===== config.mk =====
export PLATFORM = asap7
export DESIGN_NAME = lsu_dmem
export DESIGN_NICKNAME = d
export VERILOG_FILES = /design/src/rtl/lsu_dmem_pkg.sv /design/src/rtl/lsu_dmem_align.sv /design/src/rtl/lsu_dmem.sv
export SDC_FILE = /design/constraint.sdc
export NUM_CORES = 1
export LEC_CHECK = 0
export ABC_AREA = 1
export BUFFER_PORTS_ARGS = -buffer_cell BUFx2_ASAP7_75t_R
export CORE_MARGIN = 2.5
export CORE_UTILIZATION = 40
export CORNER = WC
export DETAILED_ROUTE_END_ITERATION = 7
export HOLD_SLACK_MARGIN = 2.0
export PLACE_DENSITY = 0.6
export SETUP_SLACK_MARGIN = 30.0
export SLEW_MARGIN = 20
export SYNTH_ARGS = -nofsm -noshare
export SYNTH_HDL_FRONTEND = slang
export SYNTH_SLANG_ARGS = --single-unit

===== constraint.sdc =====
# times in ps, capacitances in fF
create_clock -name clk_i -period 869 [get_ports clk_i]
set_clock_uncertainty 5 [all_clocks]
set_input_delay 0 -clock clk_i [delete_from_list [all_inputs] [get_ports clk_i]]
set_output_delay 0 -clock clk_i [all_outputs]
set_load 1 [all_outputs]

===== src/rtl/lsu_dmem_pkg.sv =====
// Shared encodings for the load/store unit: dmem_mask fields and FSM states.
package lsu_dmem_pkg;

    // dmem_mask[1:0] access size
    localparam logic [1:0] MASK_WORD = 2'b00;
    localparam logic [1:0] MASK_HALF = 2'b01;
    localparam logic [1:0] MASK_BYTE = 2'b10;

    // dmem_mask bit that selects sign extension on loads
    localparam int unsigned MASK_SEXT = 2;

    typedef enum logic [1:0] {
        LSU_IDLE = 2'd0,
        LSU_REQ  = 2'd1,
        LSU_WAIT = 2'd2,
        LSU_DONE = 2'd3
    } lsu_state_e;

endpackage


===== src/rtl/lsu_dmem_align.sv =====
// Lane logic for the LSU: byte enables, write-data replication,
// read-data alignment/extension and misalignment detection.
module lsu_align
    import lsu_dmem_pkg::*;
(
    input  logic [2:0]  mask_i,
    input  logic [1:0]  addr_lo_i,
    input  logic [31:0] wdata_i,
    input  logic [31:0] rdata_i,
    output logic [3:0]  be_o,
    output logic [31:0] wdata_o,
    output logic [31:0] rdata_o,
    output logic        misalign_o
);

    logic [31:0] shifted;
    logic        sext;

    assign sext    = mask_i[MASK_SEXT];
    assign shifted = rdata_i >> {addr_lo_i, 3'b000};

    // Decode access size into lanes, replicated store data and extended load data.
    always_comb begin
        // NOTE: every output gets a default first so no path through the case infers a latch.
        be_o       = 4'b1111;
        wdata_o    = wdata_i;
        rdata_o    = rdata_i;
        misalign_o = 1'b0;
        case (mask_i[1:0])
            MASK_HALF: begin
                be_o       = addr_lo_i[1] ? 4'b1100 : 4'b0011;
                wdata_o    = {2{wdata_i[15:0]}};
                rdata_o    = {{16{sext & shifted[15]}}, shifted[15:0]};
                misalign_o = addr_lo_i[0];
            end
            MASK_BYTE: begin
                be_o    = 4'b0001 << addr_lo_i;
                wdata_o = {4{wdata_i[7:0]}};
                rdata_o = {{24{sext & shifted[7]}}, shifted[7:0]};
            end
            default: begin
                // Word (and the unused 2'b11 code) passes through unchanged.
                misalign_o = (addr_lo_i != 2'b00);
            end
        endcase
    end

endmodule


===== src/rtl/lsu_dmem.sv =====
// Load/store unit: turns a decoded load/store into a req/gnt/rvalid
// transaction on the data-memory bus and stalls the core until it finishes.
module lsu_dmem
    import lsu_dmem_pkg::*;
#(
    parameter int unsigned TIMEOUT = 255
) (
    input  logic        clk_i,
    input  logic        rst_i,
    input  logic        load_i,
    input  logic        store_i,
    input  logic [2:0]  mask_i,
    input  logic [31:0] addr_i,
    input  logic [31:0] wdata_i,
    output logic        stall_o,
    output logic        done_o,
    output logic [31:0] rdata_o,
    output logic        misalign_o,
    output logic        err_o,
    output logic        bus_req_o,
    output logic        bus_we_o,
    output logic [3:0]  bus_be_o,
    output logic [31:0] bus_addr_o,
    output logic [31:0] bus_wdata_o,
    input  logic        bus_gnt_i,
    input  logic        bus_rvalid_i,
    input  logic [31:0] bus_rdata_i
);

    lsu_state_e  state_q, state_d;

    logic [1:0]  addr_lo_q;
    logic [2:0]  mask_q;
    logic        we_q;
    logic        err_q;
    logic        misalign_q;
    logic [31:0] rdata_q;
    logic [31:0] cnt_q;

    logic        bus_req_q;
    logic        bus_we_q;
    logic [3:0]  bus_be_q;
    logic [31:0] bus_addr_q;
    logic [31:0] bus_wdata_q;

    logic        idle;
    logic        accept;
    logic        timeout_hit;
    logic [2:0]  al_mask;
    logic [1:0]  al_addr_lo;
    logic [3:0]  al_be;
    logic [31:0] al_wdata;
    logic [31:0] al_rdata;
    logic        al_misalign;

    assign idle   = (state_q == LSU_IDLE);
    assign accept = idle && (load_i || store_i);

    // The counter value on the last allowed REQ/WAIT cycle is TIMEOUT-1.
    assign timeout_hit = (TIMEOUT != 0)
                      && ((state_q == LSU_REQ) || (state_q == LSU_WAIT))
                      && (cnt_q == 32'(TIMEOUT - 1));

    // In IDLE the lane logic sees the live instruction (lanes for the request);
    // afterwards it sees the captured mask/offset (extension of the response).
    assign al_mask    = idle ? mask_i      : mask_q;
    assign al_addr_lo = idle ? addr_i[1:0] : addr_lo_q;

    lsu_align u_align (
        .mask_i     (al_mask),
        .addr_lo_i  (al_addr_lo),
        .wdata_i    (wdata_i),
        .rdata_i    (rdata_q),
        .be_o       (al_be),
        .wdata_o    (al_wdata),
        .rdata_o    (al_rdata),
        .misalign_o (al_misalign)
    );

    // State register.
    always_ff @(posedge clk_i or posedge rst_i) begin
        if (rst_i) begin
            state_q <= LSU_IDLE;
        end else begin
            // NOTE: sequential state uses non-blocking assignment so every flop samples pre-edge values.
            state_q <= state_d;
        end
    end

    // Next-state logic; a timeout overrides a same-cycle grant or response.
    always_comb begin
        state_d = state_q;
        unique case (state_q)
            LSU_IDLE: if (accept) state_d = al_misalign ? LSU_DONE : LSU_REQ;
            LSU_REQ: begin
                if (timeout_hit)    state_d = LSU_DONE;
                else if (bus_gnt_i) state_d = LSU_WAIT;
            end
            LSU_WAIT: begin
                if (timeout_hit)       state_d = LSU_DONE;
                else if (bus_rvalid_i) state_d = LSU_DONE;
            end
            LSU_DONE: state_d = LSU_IDLE;
            default:  state_d = LSU_IDLE;
        endcase
    end

    // Core-facing outputs; result fields read zero outside DONE.
    always_comb begin
        stall_o    = accept || (state_q == LSU_REQ) || (state_q == LSU_WAIT);
        done_o     = (state_q == LSU_DONE);
        err_o      = done_o && err_q;
        misalign_o = done_o && misalign_q;
        rdata_o    = (done_o && !we_q && !err_q && !misalign_q) ? al_rdata : 32'h0;
    end

    // Transaction registers, timeout counter and registered bus outputs.
    always_ff @(posedge clk_i or posedge rst_i) begin
        if (rst_i) begin
            // NOTE: all control and data registers are reset so a mid-transaction reset drops everything.
            addr_lo_q   <= 2'b00;
            mask_q      <= 3'b000;
            we_q        <= 1'b0;
            err_q       <= 1'b0;
            misalign_q  <= 1'b0;
            rdata_q     <= 32'h0;
            cnt_q       <= 32'h0;
            bus_req_q   <= 1'b0;
            bus_we_q    <= 1'b0;
            bus_be_q    <= 4'b0000;
            bus_addr_q  <= 32'h0;
            bus_wdata_q <= 32'h0;
        end else begin
            if (idle) begin
                cnt_q <= 32'h0;
            end else if ((state_q == LSU_REQ) || (state_q == LSU_WAIT)) begin
                cnt_q <= cnt_q + 32'd1;
            end

            if (accept) begin
                addr_lo_q  <= addr_i[1:0];
                mask_q     <= mask_i;
                we_q       <= store_i;
                err_q      <= 1'b0;
                misalign_q <= al_misalign;
                rdata_q    <= 32'h0;
            end else if (timeout_hit) begin
                err_q   <= 1'b1;
                rdata_q <= 32'h0;
            end else if ((state_q == LSU_WAIT) && bus_rvalid_i) begin
                rdata_q <= bus_rdata_i;
            end

            bus_req_q <= (state_d == LSU_REQ);

            if (accept && !al_misalign) begin
                bus_we_q    <= store_i;
                bus_be_q    <= al_be;
                bus_addr_q  <= {addr_i[31:2], 2'b00};
                bus_wdata_q <= al_wdata;
            end else if (state_d == LSU_DONE) begin
                bus_we_q    <= 1'b0;
                bus_be_q    <= 4'b0000;
                bus_addr_q  <= 32'h0;
                bus_wdata_q <= 32'h0;
            end
        end
    end

    assign bus_req_o   = bus_req_q;
    assign bus_we_o    = bus_we_q;
    assign bus_be_o    = bus_be_q;
    assign bus_addr_o  = bus_addr_q;
    assign bus_wdata_o = bus_wdata_q;

endmodule


### Word level (Yosys, flattened, before mapping)

Index checks and enable logic that the tools add are counted.

* add/sub/neg operators: 1
* multipliers: 0
* div/mod/pow operators: 0
* magnitude comparators: 0
* eq/ne operators: 8
* shift operators: 2
* muxes and demuxes: 29
* bitwise logic cells: 2
* reductions and logical operators: 23

Operator list (count)
* 32-bit 2-to-1 mux: 9
* 32-bit case mux with 2 select lines: 2
* 32-bit by 1-bit adder with 32-bit output (second input constant): 1
* 32-bit by 8-bit equality test with 1-bit output (second input constant): 1
* 32-bit by 5-bit >> shifter with 16-bit output: 1
* 2-bit 2-to-1 mux: 7
* 4-bit 2-to-1 mux: 3
* 1-bit logical AND: 9
* 2-bit equality test (second input constant): 4
* 2-bit case mux with 4 select lines: 1
* 4-bit case mux with 2 select lines: 1
* 2-bit nonzero test: 4
* 2-bit by 1-bit equality test with 1-bit output (second input constant): 3
* 1-bit zero test: 4
* 1-bit logical OR: 4
* 1-bit 2-to-1 mux: 4
* 1-bit by 2-bit << shifter with 4-bit output (first input constant): 1
* 3-bit 2-to-1 mux: 1
* 3-bit nonzero test: 1
* 1-bit AND: 2
* 2-bit zero test: 1
* 1-bit case mux with 2 select lines: 1

* register bits: 144
* bits in latches: 0
* memory bits (writable): 0
* memory bits (read-only): 0
* output and inout bits: 106
* word-level logic and storage cells: 78
* memories kept: 0

### Longest topological paths before layout

Gate-level depths: netlist of run 1.

* word-level depth: 10
* depth in mapped cells: 12
* gate-level depth less buffers: 10

### Cells and area by module

A second synthesis of run 1 with hierarchy kept.

* cell total of the unflattened synthesis: 1147
* area, all modules: 139.006 µm²

By module, submodules not included
* lsu_dmem: instances 1, cells each 923, area each 117.573 µm², sequential area each 53.829 µm²
* lsu_align: instances 1, cells each 224, area each 21.433 µm², sequential area each 0.000 µm²

### Worst setup path after synthesis of run 1

No wires, ideal clock.

* kind: reg2reg
* start point: register state_q[0]
* end point: register bus_wdata_q[31], in the netlist bus_wdata_o[31]
* data arrival time: 498.7 ps
* required time: 827.1 ps
* setup slack: 328.4 ps
* cell stages (with the launch flop): 12
* period minus slack after synthesis: 540.6 ps
* path through: DFFASRHQNx1 BUFx4f NAND2x2 INVx2 BUFx6f OAI21x1 INVx3 NAND2x1 BUFx2 AND3x1 OAI21x1 NAND2x1

* word-level cells in the longest chain between the ends: 9
* elaborated cells on any way between the ends: 26

RTL lines
* start: declaration: line lsu_dmem.sv:30 `lsu_state_e state_q, state_d;`
* start signal: assignment: line lsu_dmem.sv:86 `state_q <= state_d;`
* 2-bit zero test: line lsu_dmem.sv:56, lsu_dmem.sv:93
* 3-bit 2-to-1 mux or 2-bit 2-to-1 mux (tied branches): line lsu_dmem.sv:66, lsu_dmem.sv:67
* 2-bit equality test (tied with other cells): line lsu_dmem_align.sv:29 `case (mask_i[1:0])`
* 1-bit case mux with 2 select lines: line lsu_dmem_align.sv:29
* 2-bit 2-to-1 mux (2 in series): line lsu_dmem.sv:94 `LSU_IDLE: if (accept) state_d = al_misalign ? LSU_DONE : LSU_REQ;`
* 2-bit case mux with 4 select lines: line lsu_dmem.sv:93 `unique case (state_q)`
* 2-bit equality test: line lsu_dmem.sv:161 `end else if (state_d == LSU_DONE) begin`
* 2-bit nonzero test (no source line)
* end signal: assignment: line lsu_dmem.sv:160 `bus_wdata_q <= al_wdata;`
* end: declaration: line lsu_dmem.sv:44 `logic [31:0] bus_wdata_q;`

Several ways; a longest one is shown, not always the timed one.
A chain may end at the register's enable or synchronous reset.

### Worst setup path after layout of run 1

* start point: register state_q[0]
* end point: output rdata_o[24]

* word-level cells in the longest chain between the ends: 6
* elaborated cells on any way between the ends: 14

RTL lines
* 2-bit zero test: line lsu_dmem.sv:56 `assign idle = (state_q == LSU_IDLE);`
* 2-bit 2-to-1 mux: line lsu_dmem.sv:67 `assign al_addr_lo = idle ? addr_i[1:0] : addr_lo_q;`
* 32-bit by 5-bit >> shifter with 16-bit output: line lsu_dmem_align.sv:20 `assign shifted = rdata_i >> {addr_lo_i, 3'b000};`
* 1-bit AND, on equally long branches: line lsu_dmem_align.sv:39, lsu_dmem_align.sv:33
* 32-bit case mux with 2 select lines: line lsu_dmem_align.sv:29
* 32-bit 2-to-1 mux *: line lsu_dmem.sv:114 `rdata_o = (done_o && !we_q && !err_q && !misalign_q) ? al_rdata : 32'h0;`
* end: declaration: line lsu_dmem.sv:17 `output logic [31:0] rdata_o,`

Every way passes the cells marked *; elsewhere a longest branch is shown, timed or not.

==> key figures, run 1 <==
Run status
  – Status: completed

Drt
  – WL M4: 462 um
  – DR vias: 12100
  – DR WL/cell: 1.97 um
  – Antenna viol nets, final: 0
  – Wire length on M2: 1.43 mm
  – M3 wire length: 1.84 mm
  – Final wirelength: roughly 3.9 mm
  – DR pass1 iterations: 3
  – Initial DRC Count: 150
  – Remaining DRCs: 0
  – Via/cell ratio: 6.14

Worst setup path
  – Most used cell, CP: BUFx2
  – Buffer and inverter count on the worst path: 3
  – Required @ worst endpoint: approximately 860 ps
  – Critical Path AT: approximately 770 ps
  – CP max FO: 16
  – CP startpoint kind: flip-flop
  – Kind of critical path: reg -> out
  – Cell Chain, Critical Path: NAND2x2 > BUFx2 > AND2x2 > NOR2x2 > NAND3x1 > AOI21x1 > OAI21x1 > BUFx2 > AOI21x1 > BUFx2
  – Crit end category: output pin
  – CP top delay family: buffers and inverters
  – Slowest CP cell: DFFASRHQNx1
  – CP peak stage delay: 139 ps

Timing
  – Slew Viols, Final: 0
  – Setup TNS: 0 ps
  – Final min period: 779 ps
  – Final Hold Viols: 0
  – Slew headroom: 0.257
  – Least-Margin Pin Slew: 238 ps
  – Tcrit/Tclk final: 0.897
  – Unrepaired setup endpoints after global routing: no
  – Fmax: 1280 MHz
  – Setup WS post-layout: 89.7 ps
  – Final setup viols: 0
  – Tightest hold margin: between 1.5 and 2 ps

Power and ir drop
  – Peak supply drop: 2060 uV
  – Leakage: 2130 nW
  – Power density cells: 5170 mW/mm^2

Cells and area
  – # diodes: 0
  – Fillers: 1821
  – Most frequent cells in the layout: BUFx2 (669), NAND2x1 (193), INVx1 (158)
  – Area grow syn2layout: 45.4%
  – Most common cell after layout, fill and taps aside: BUFx2
  – Multi-input gate area: 68.7 sq um
  – Share of cells above drive strength 1: 0.429
  – Final nets: 1933
  – Sequential cell area: 53.8 sq um
  – Post-Layout Inst Area: 196 sq um

Die
  – Initial Utilization: 0.408
  – I/O Pins: 211
  – Horiz. Die Dim: 23.3 um
  – Core area: 330 sq um
  – Row cnt: 67
  – Die extent in y: 23.3 um
  – Full die area: roughly 540 sq um

CTS
  – Deepest clock path buffer count: 2
  – CTS tree: built
  – H-tree Lvls: 4
  – Root cell of the clock tree: BUFx4
  – CTS Buf Count: 17
  – Clk slew on worst S/H paths: 25 ps
  – Clock latency on the worst-skew pair: between 100 and 150 ps
  – TritonCTS Sinks: 142

Placement
  – Dpl ws: 166 ps
  – RD Place Congestion: around 0.56
  – Post-place instance area: roughly 160 sq um
  – DP HPWL: 2.70 mm
  – # port buffers: 208

Global routing
  – Congestion Overflow GR: 0
  – Largest net degree at the start of global routing: between 60 and 70
  – Vias in the first global route: 10500
  – Overall global routing resource usage: 0.0823
  – First-pass GRT wire length: 5.71 mm

Logic synthesis
  – FF+latch count, synth: 142
  – Netlist cell types: 34
  – Synth Instances: around 1000
  – Post-Syn Area: 135 sq um
  – Synth Flop Type: DFFASRHQNx1
  – Ys Warns: 1
  – Async set-reset flop share out of synthesis: 1.00
  – Avg Cell Area, Syn: 0.129 sq um
  – Sequential-to-total area share from yosys stat: 0.400

Flow run
  – Max cap viols: 0

Hold path
  – Hold Path Class: in -> reg
## final timing paths
check,slack [ps],endpoint,cells after the start,from
setup / recovery,90,rdata_o[24],10,state_q[0]
hold / removal,2,bus_wdata_o[15],7,wdata_i[7]
setup reg to reg,115,bus_addr_o[15],11,state_q[0]
hold reg to reg,78,bus_be_o[2],1,bus_be_o[2]
max in group asynchronous,726,rdata_q[23],7,rst_i
min in group asynchronous,22,bus_addr_o[8],7,rst_i
## repair_timing
| item | in CTS | in global routing |
|---|---|---|
| setup buffers | 0 | 0 |
| setup endpoints to repair | 0 | 4 |
| hold endpoints to repair | 160 | 67 |
| hold buffers | 305 | 145 |
## worst reg2reg max path, stage by stage, from the launching register on
cell and delay (ps):
DFFASRHQNx1 135, NAND2x2 28, INVx2 36, BUFx2 90
AO21x1 88, INVx1 58, AOI21x1 34, BUFx6f 103
NAND2x1 59, BUFx2 42, OAI21x1 12, BUFx2 35
## power breakdown
group          total (W)  internal, W  switching (W)
sequential      0.000230     0.000188      0.0000418
combinational   0.000635     0.000266       0.000367
clock           0.000146    0.0000773      0.0000684
total            0.00101     0.000531       0.000477
## metrics by stage
stage	power, W	instances	util
final	0.00101	1975	0.592
after global routing	0.00106	1975	0.592
after CTS	0.000975	1828	0.559
after detailed placement	0.000748	1491	0.475
after global placement	0.000745	1491	0.475
after floorplan	0.000664	1189	-
## sequential cells by signal, summed over array words and instances, names as in the netlist, 2 cells and up
name	count
state_q	2
cnt_q	32
rdata_q	32
mask_q	3
bus_addr_o	30
addr_lo_q	2
bus_be_o	4
bus_wdata_o	32
## cell type report
| class | instances | share of cell area |
|---|---|---|
| Sequential cell | 142 | 0.275 |
| Inverter | 165 | 0.0376 |
| Timing Repair Buffer | 678 | 0.256 |
| Multi-Input combinational cell | 680 | 0.351 |
| Clock inverter | 13 | 0.00865 |
| Tap cell | 134 | 0.0200 |
| Clock buffer | 19 | 0.0192 |
| Tie cell | 144 | 0.0322 |
## logic make-up (layout without fill, tap and decap cells)
logic type      Yosys count  in the layout  share of synthesized area
simple gates            424            424                      0.292
compound gates          253            253                      0.215
buf+inv                 223            875                     0.0885
flops                   142            142                      0.400
xor+xnor                  3              3                    0.00358
other cells               2            144                   0.000650
## cells in the mapped netlist (all sizes together), types with 2 or more instances
| cell type | number | area (sq um) |
|---|---|---|
| AND2 | 12 | 1.05 |
| INV | 165 | 7.29 |
| OA21 | 44 | 4.49 |
| AND4 | 10 | 1.02 |
| XOR2 | 2 | 0.321 |
| NAND2 | 194 | 17.0 |
| OAI21 | 119 | 13.9 |
| OR2 | 9 | 0.787 |
| DFFASRHQN | 142 | 53.8 |
| AO21 | 16 | 1.40 |
| OR3 | 21 | 1.84 |
| NAND3 | 13 | 2.08 |
| AND3 | 28 | 2.45 |
| BUF | 58 | 4.62 |
| AOI21 | 58 | 6.77 |
| OAI22 | 7 | 1.02 |
| AOI211 | 3 | 0.525 |
| AO32 | 3 | 0.350 |
| NOR3 | 14 | 2.25 |
| OR4 | 2 | 0.204 |
| NOR2 | 121 | 10.6 |
## routing by layer
| layer | global-route usage | share of wire | vias to the layer above |
|---|---|---|---|
| M7 | 0 | 0 | - |
| M4 | 0.0339 | 0.12 | 120 |
| M2 | 0.185 | 0.37 | 6553 |
| M3 | 0.158 | 0.47 | 718 |
| M1 | - | - | 4718 |
| M6 | 0 | 0.0010 | 2 |
| M5 | 0.0254 | 0.041 | 6 |
Power figures use the tool's default switching activity.
==> run 2: changes to the inputs <==
- BUFFER_PORTS_ARGS: -buffer_cell BUFx2_ASAP7_75t_R -> -buffer_cell BUFx4_ASAP7_75t_R
- CORE_ASPECT_RATIO: not set -> 0.8
==> key figures, run 2 (synthesized netlist as in run 1, its figures left out) <==
Die
  – Die extent in y: 21.4 um
  – Full die area: approximately 550 sq um
  – Core area: 332 sq um
  – Horiz. Die Dim: ~26 um
  – Row cnt: 60
  – Initial Utilization: 0.406
  – I/O Pins: approximately 210

Worst setup path
  – CP max FO: 16
  – Reg2reg path depth: 10
  – Kind of critical path: reg -> out
  – Required @ worst endpoint: 864 ps
  – Critical Path AT: between 700 and 800 ps
  – CP startpoint kind: flip-flop
  – Crit end category: output pin

Hold path
  – Hold Path Class: in -> reg
  – Worst hold path depth: 7

Timing
  – Final Hold Viols: 0
  – Setup TNS: 0 ps
  – Final setup viols: 0
  – Final min period: 783 ps
  – Slew Viols, Final: 0
  – Least-Margin Pin Slew: 244 ps
  – Tcrit/Tclk final: 0.902
  – Fmax: about 1300 MHz
  – Unrepaired setup endpoints after global routing: no
  – Slew headroom: 0.238

Cells and area
  – # diodes: 0
  – Share of cells above drive strength 1: 0.407
  – Most common cell after layout, fill and taps aside: BUFx2
  – Area grow syn2layout: 46.0%
  – Final core utilization: 0.593
  – Final nets: 1868
  – Post-Layout Cell Count: around 1900
  – Most frequent cells in the layout: BUFx2 (397), BUFx4 (209), NAND2x1 (192)

Placement
  – Post-Place Cells: approximately 1500
  – RD Place Congestion: 0.538
  – DP HPWL: 2.71 mm
  – # port buffers: 208

Power and ir drop
  – Internal: 0.000546 W
  – Peak supply drop: ~2200 uV
  – Switching pwr: 0.000468 W
  – Leakage: about 2300 nW
  – Clock share of power: 0.148
  – Power density cells: 5170 mW/mm^2
  – Flop pwr share: 0.224
  – Comb pwr share: 0.627
  – Switching share of power: 0.460
  – Total chip power: 0.00102 W

Global routing
  – First-pass GRT wire length: 5.78 mm
  – Overall global routing resource usage: 0.0829
  – Largest net degree at the start of global routing: slightly below 70
  – Vias in the first global route: 10400
  – Congestion Overflow GR: 0

Drt
  – DR vias: roughly 12000
  – Via/cell ratio: 6.19
  – Remaining DRCs: 0
  – Wire length on M2: between 1.5 and 2 mm
  – Antenna viol nets, final: 0
  – WL M4: 448 um
  – DR pass1 iterations: 4
  – Initial DRC Count: ~180
  – Final wirelength: about 3.9 mm
  – M3 wire length: 1.74 mm
  – DR WL/cell: 2.04 um

CTS
  – Clock latency on the worst-skew pair: 127 ps
  – CTS tree: built
  – Deepest clock path buffer count: 2
  – H-tree Lvls: 4
  – Root cell of the clock tree: BUFx4
  – CTS Buf Count: 17
  – Clk slew on worst S/H paths: 25 ps
  – TritonCTS Sinks: 142

Flow run
  – Max cap viols: 0

Run status
  – Status: completed
-- run 2: changes by cell type in the layout (fill, tap and decap cells not counted), moves of 2 or more --
cell	before	now
CKINVDCx5p33	2	0
BUFx2	669	397
INVx5	2	0
BUFx8	2	4
BUFx4	1	209
-- run 2: area by class of cell --
| class | instances | area [sq um] |
|---|---|---|
| fill | 1811 | 135 |
| multi-input combinational | 680 | 68.8 |
| sequential | 142 | 53.8 |
| timing repair buffer | 613 | 51.3 |
| inverter | 165 | 7.35 |
| tie | 144 | 6.30 |
| clock buffer | 22 | 4.30 |
| tap | 120 | 3.50 |
| clock inverter | 9 | 1.12 |
-- run 2: what timing repair did --
| item | 4_1_cts | 5_1_grt |
|---|---|---|
| setup endpoints to repair | 16 | 23 |
| cloned | 0 | 0 |
| hold endpoints to repair | 160 | 28 |
| hold buffers | 307 | 76 |
| pin swaps | 0 | 0 |
| setup buffers | 0 | 1 |
-- run 2: routing by layer --
metal  vias to the layer above  part of all wire  track usage
M7                           -                 0            0
M4                         128              0.12       0.0322
M1                        4587                 -            -
M3                         663              0.45        0.151
M6                           0                 0            0
M5                           2             0.043       0.0253
M2                        6357              0.39        0.199
-- run 2: critical path, stage by stage, from the launching register on --
cell,delay (ps)
DFFASRHQNx1,137
NAND2x2,36
BUFx3,67
AND2x2,69
NOR2x2,56
INVx1,55
BUFx2,66
NOR2x1,24
OR3x1,48
AOI21x1,24
NOR2x1,24
BUFx4,43
-- run 2: worst paths after layout --
kind	slack, ps	from	endpoint
max	86	state_q[1]	rdata_o[5]
min	6	wdata_i[6]	bus_wdata_o[14]
max reg2reg	111	state_q[1]	bus_wdata_o[24]
min reg2reg	77	bus_wdata_o[15]	bus_wdata_o[15]
max in group asynchronous	746	rst_i	cnt_q[21]
min in group asynchronous	26	rst_i	bus_addr_o[27]
-- run 2: power groups by stage --
stage | Combinational [W] | Sequential, W | Clock (W)
4_1_cts | 0.000615 | 0.000229 | 0.000153
5_1_grt | 0.000673 | 0.000231 | 0.000158
3_5_place_dp | 0.000540 | 0.000231 | 0
3_3_place_gp | 0.000537 | 0.000231 | 0
6_report | 0.000637 | 0.000228 | 0.000151
2_1_floorplan | 0.000441 | 0.000222 | 0
-- run 2: per-stage QoR --
stage	hold slack, ps	cell area, sq um	worst slack [ps]
global route	3.28	197	46.2
detailed placement	44.9	163	163
CTS	-64.6	190	41.0
finish	6.06	197	85.5
floorplan	3.75	141	187
global placement	44.4	163	179
==> run 3: changes to the inputs <==
- CORE_UTILIZATION: 40 -> 38
- PLACE_DENSITY: 0.6 -> 0.57
- REMOVE_ABC_BUFFERS: not set -> 1
==> key figures, run 3 (synthesized netlist as in run 1, its figures left out) <==
Drt
  – M3 wire length: 1.74 mm
  – DR pass1 iterations: 5
  – Initial DRC Count: 168
  – Remaining DRCs: 0
  – WL M4: about 480 um
  – Final wirelength: 3.90 mm
  – Antenna viol nets, final: 0
  – Wire length on M2: 1.57 mm
  – DR WL/cell: 2.05 um
  – Via/cell ratio: 6.20
  – DR vias: 11800

Placement
  – Dpl ws: 138 ps
  – DP HPWL: 2.80 mm
  – # port buffers: 208
  – Post-Place Cells: about 1500
  – RD Place Congestion: 0.550

CTS
  – TritonCTS Sinks: between 100 and 150
  – Root cell of the clock tree: BUFx4
  – Clock latency on the worst-skew pair: 127 ps
  – CTS Buf Count: 17
  – CTS tree: built
  – Deepest clock path buffer count: 2
  – Clk slew on worst S/H paths: between 20 and 30 ps
  – H-tree Lvls: 4

Cells and area
  – Post-Layout Cell Count: approximately 1900
  – Area grow syn2layout: 46.9%
  – Final core utilization: 0.573
  – Multi-input gate area: 68.8 sq um
  – Fillers: 1993
  – # diodes: 0
  – Share of cells above drive strength 1: 0.409
  – Most frequent cells in the layout: BUFx2 (399), BUFx4 (209), NAND2x1 (192)
  – Most common cell after layout, fill and taps aside: BUFx2
  – Sequential cell area: about 54 sq um
  – Final nets: 1873

Run status
  – Status: completed

Die
  – Die extent in y: 21.8 um
  – Row cnt: roughly 60
  – I/O Pins: 211
  – Horiz. Die Dim: 26.0 um
  – Core area: 345 sq um
  – Full die area: approximately 570 sq um
  – Initial Utilization: 0.390

Timing
  – Final min period: roughly 800 ps
  – Setup TNS: 0 ps
  – Setup WS post-layout: 70.9 ps
  – Tcrit/Tclk final: 0.918
  – Final setup viols: 0
  – Fmax: between 1000 and 1500 MHz
  – Unrepaired setup endpoints after global routing: no
  – Final Hold Viols: 0
  – Least-Margin Pin Slew: approximately 260 ps
  – Slew Viols, Final: 0
  – Slew headroom: 0.198

Flow run
  – Max cap viols: 0

Power and ir drop
  – Peak supply drop: approximately 2800 uV
  – Power density cells: 5120 mW/mm^2
  – Leakage: between 2000 and 2500 nW
  – Total chip power: 0.00101 W

Worst setup path
  – Cell Chain, Critical Path: BUFx2 > BUFx2 > AND3x1 > NOR2x2 > NAND3x1 > AOI21x1 > OAI21x1 > BUFx2 > AOI21x1 > BUFx4
  – CP top delay family: simple AND/OR/NAND/NOR gates
  – CP startpoint kind: flip-flop
  – Slowest CP cell: DFFASRHQNx1
  – Kind of critical path: reg -> out
  – CP max FO: 16
  – Critical Path AT: 793 ps
  – Most used cell, CP: BUFx2
  – Crit end category: output pin
  – Buffer and inverter count on the worst path: 4
  – CP peak stage delay: between 100 and 150 ps
  – Required @ worst endpoint: about 860 ps

Global routing
  – Overall global routing resource usage: 0.0810
  – Largest net degree at the start of global routing: 84
  – Vias in the first global route: 10500
  – First-pass GRT wire length: 5.87 mm
  – Congestion Overflow GR: 0

Hold path
  – Hold Path Class: in -> reg
## run 3: cell count changes in the layout (fill, tap and decap cells not counted), moves of 2 or more
cell / previous run / this run
BUFx3: 2 / 4
INVx4: 5 / 3
BUFx8: 4 / 2
BUFx2: 397 / 399
BUFx10: 20 / 18
INVx3: 2 / 5
## run 3: worst reg2reg max path: stages (launching register included)
cell and delay [ps]:
DFFASRHQNx1 103, BUFx2 43, BUFx2 41, AND3x1 82, NOR2x2 83, NAND3x1 62, AOI21x1 30, BUFx5 87
NAND2x1 91, BUFx2 40, OAI21x1 15, BUFx2 37
## run 3: path summary, 6_finish.rpt
check	startpoint	endpoint	slack, ps	cells after the start
setup reg to reg	state_q[1]	bus_addr_o[20]	140	11
hold / removal	wdata_i[6]	bus_wdata_o[14]	7	7
hold reg to reg	bus_wdata_o[12]	bus_wdata_o[12]	77	1
min in group asynchronous	rst_i	bus_addr_o[13]	19	7
setup / recovery	state_q[1]	rdata_o[30]	71	10
max in group asynchronous	rst_i	rdata_q[22]	685	9
## run 3: through the flow
| stage | instance area, sq um | hold WS [ps] |
|---|---|---|
| after floorplan | 136 | 4.65 |
| after global placement | 162 | 44.5 |
| after detailed placement | 162 | 45.2 |
| after CTS | 191 | -64.5 |
| after global routing | 198 | 2.09 |
| final | 198 | 6.68 |
## run 3: metal layers
metal | up-vias | GRT usage | part of all wire
M7 | - | 0 | 0
M6 | 0 | 0 | 0
M5 | 2 | 0.0192 | 0.028
M4 | 104 | 0.0397 | 0.12
M3 | 631 | 0.150 | 0.45
M2 | 6466 | 0.189 | 0.40
M1 | 4598 | - | -
## run 3: final cells by class
cell class / count / share of cell area
Clock buffer: 19 / 0.0183
Clock inverter: 13 / 0.00981
Inverter: 165 / 0.0372
Multi-Input combinational cell: 680 / 0.348
Sequential cell: 142 / 0.272
Tap cell: 122 / 0.0180
Tie cell: 144 / 0.0319
Timing Repair Buffer: 618 / 0.265
## run 3: power by group
part	internal, W	total (W)	switching, W
combinational	0.000273	0.000642	0.000367
clock	0.0000747	0.000144	0.0000687
sequential	0.000188	0.000226	0.0000382
## run 3: timing repair
action                     CTS  global route
setup endpoints to repair   23            13
hold endpoints to repair   165            42
hold buffers               304            82
setup buffers                3             0
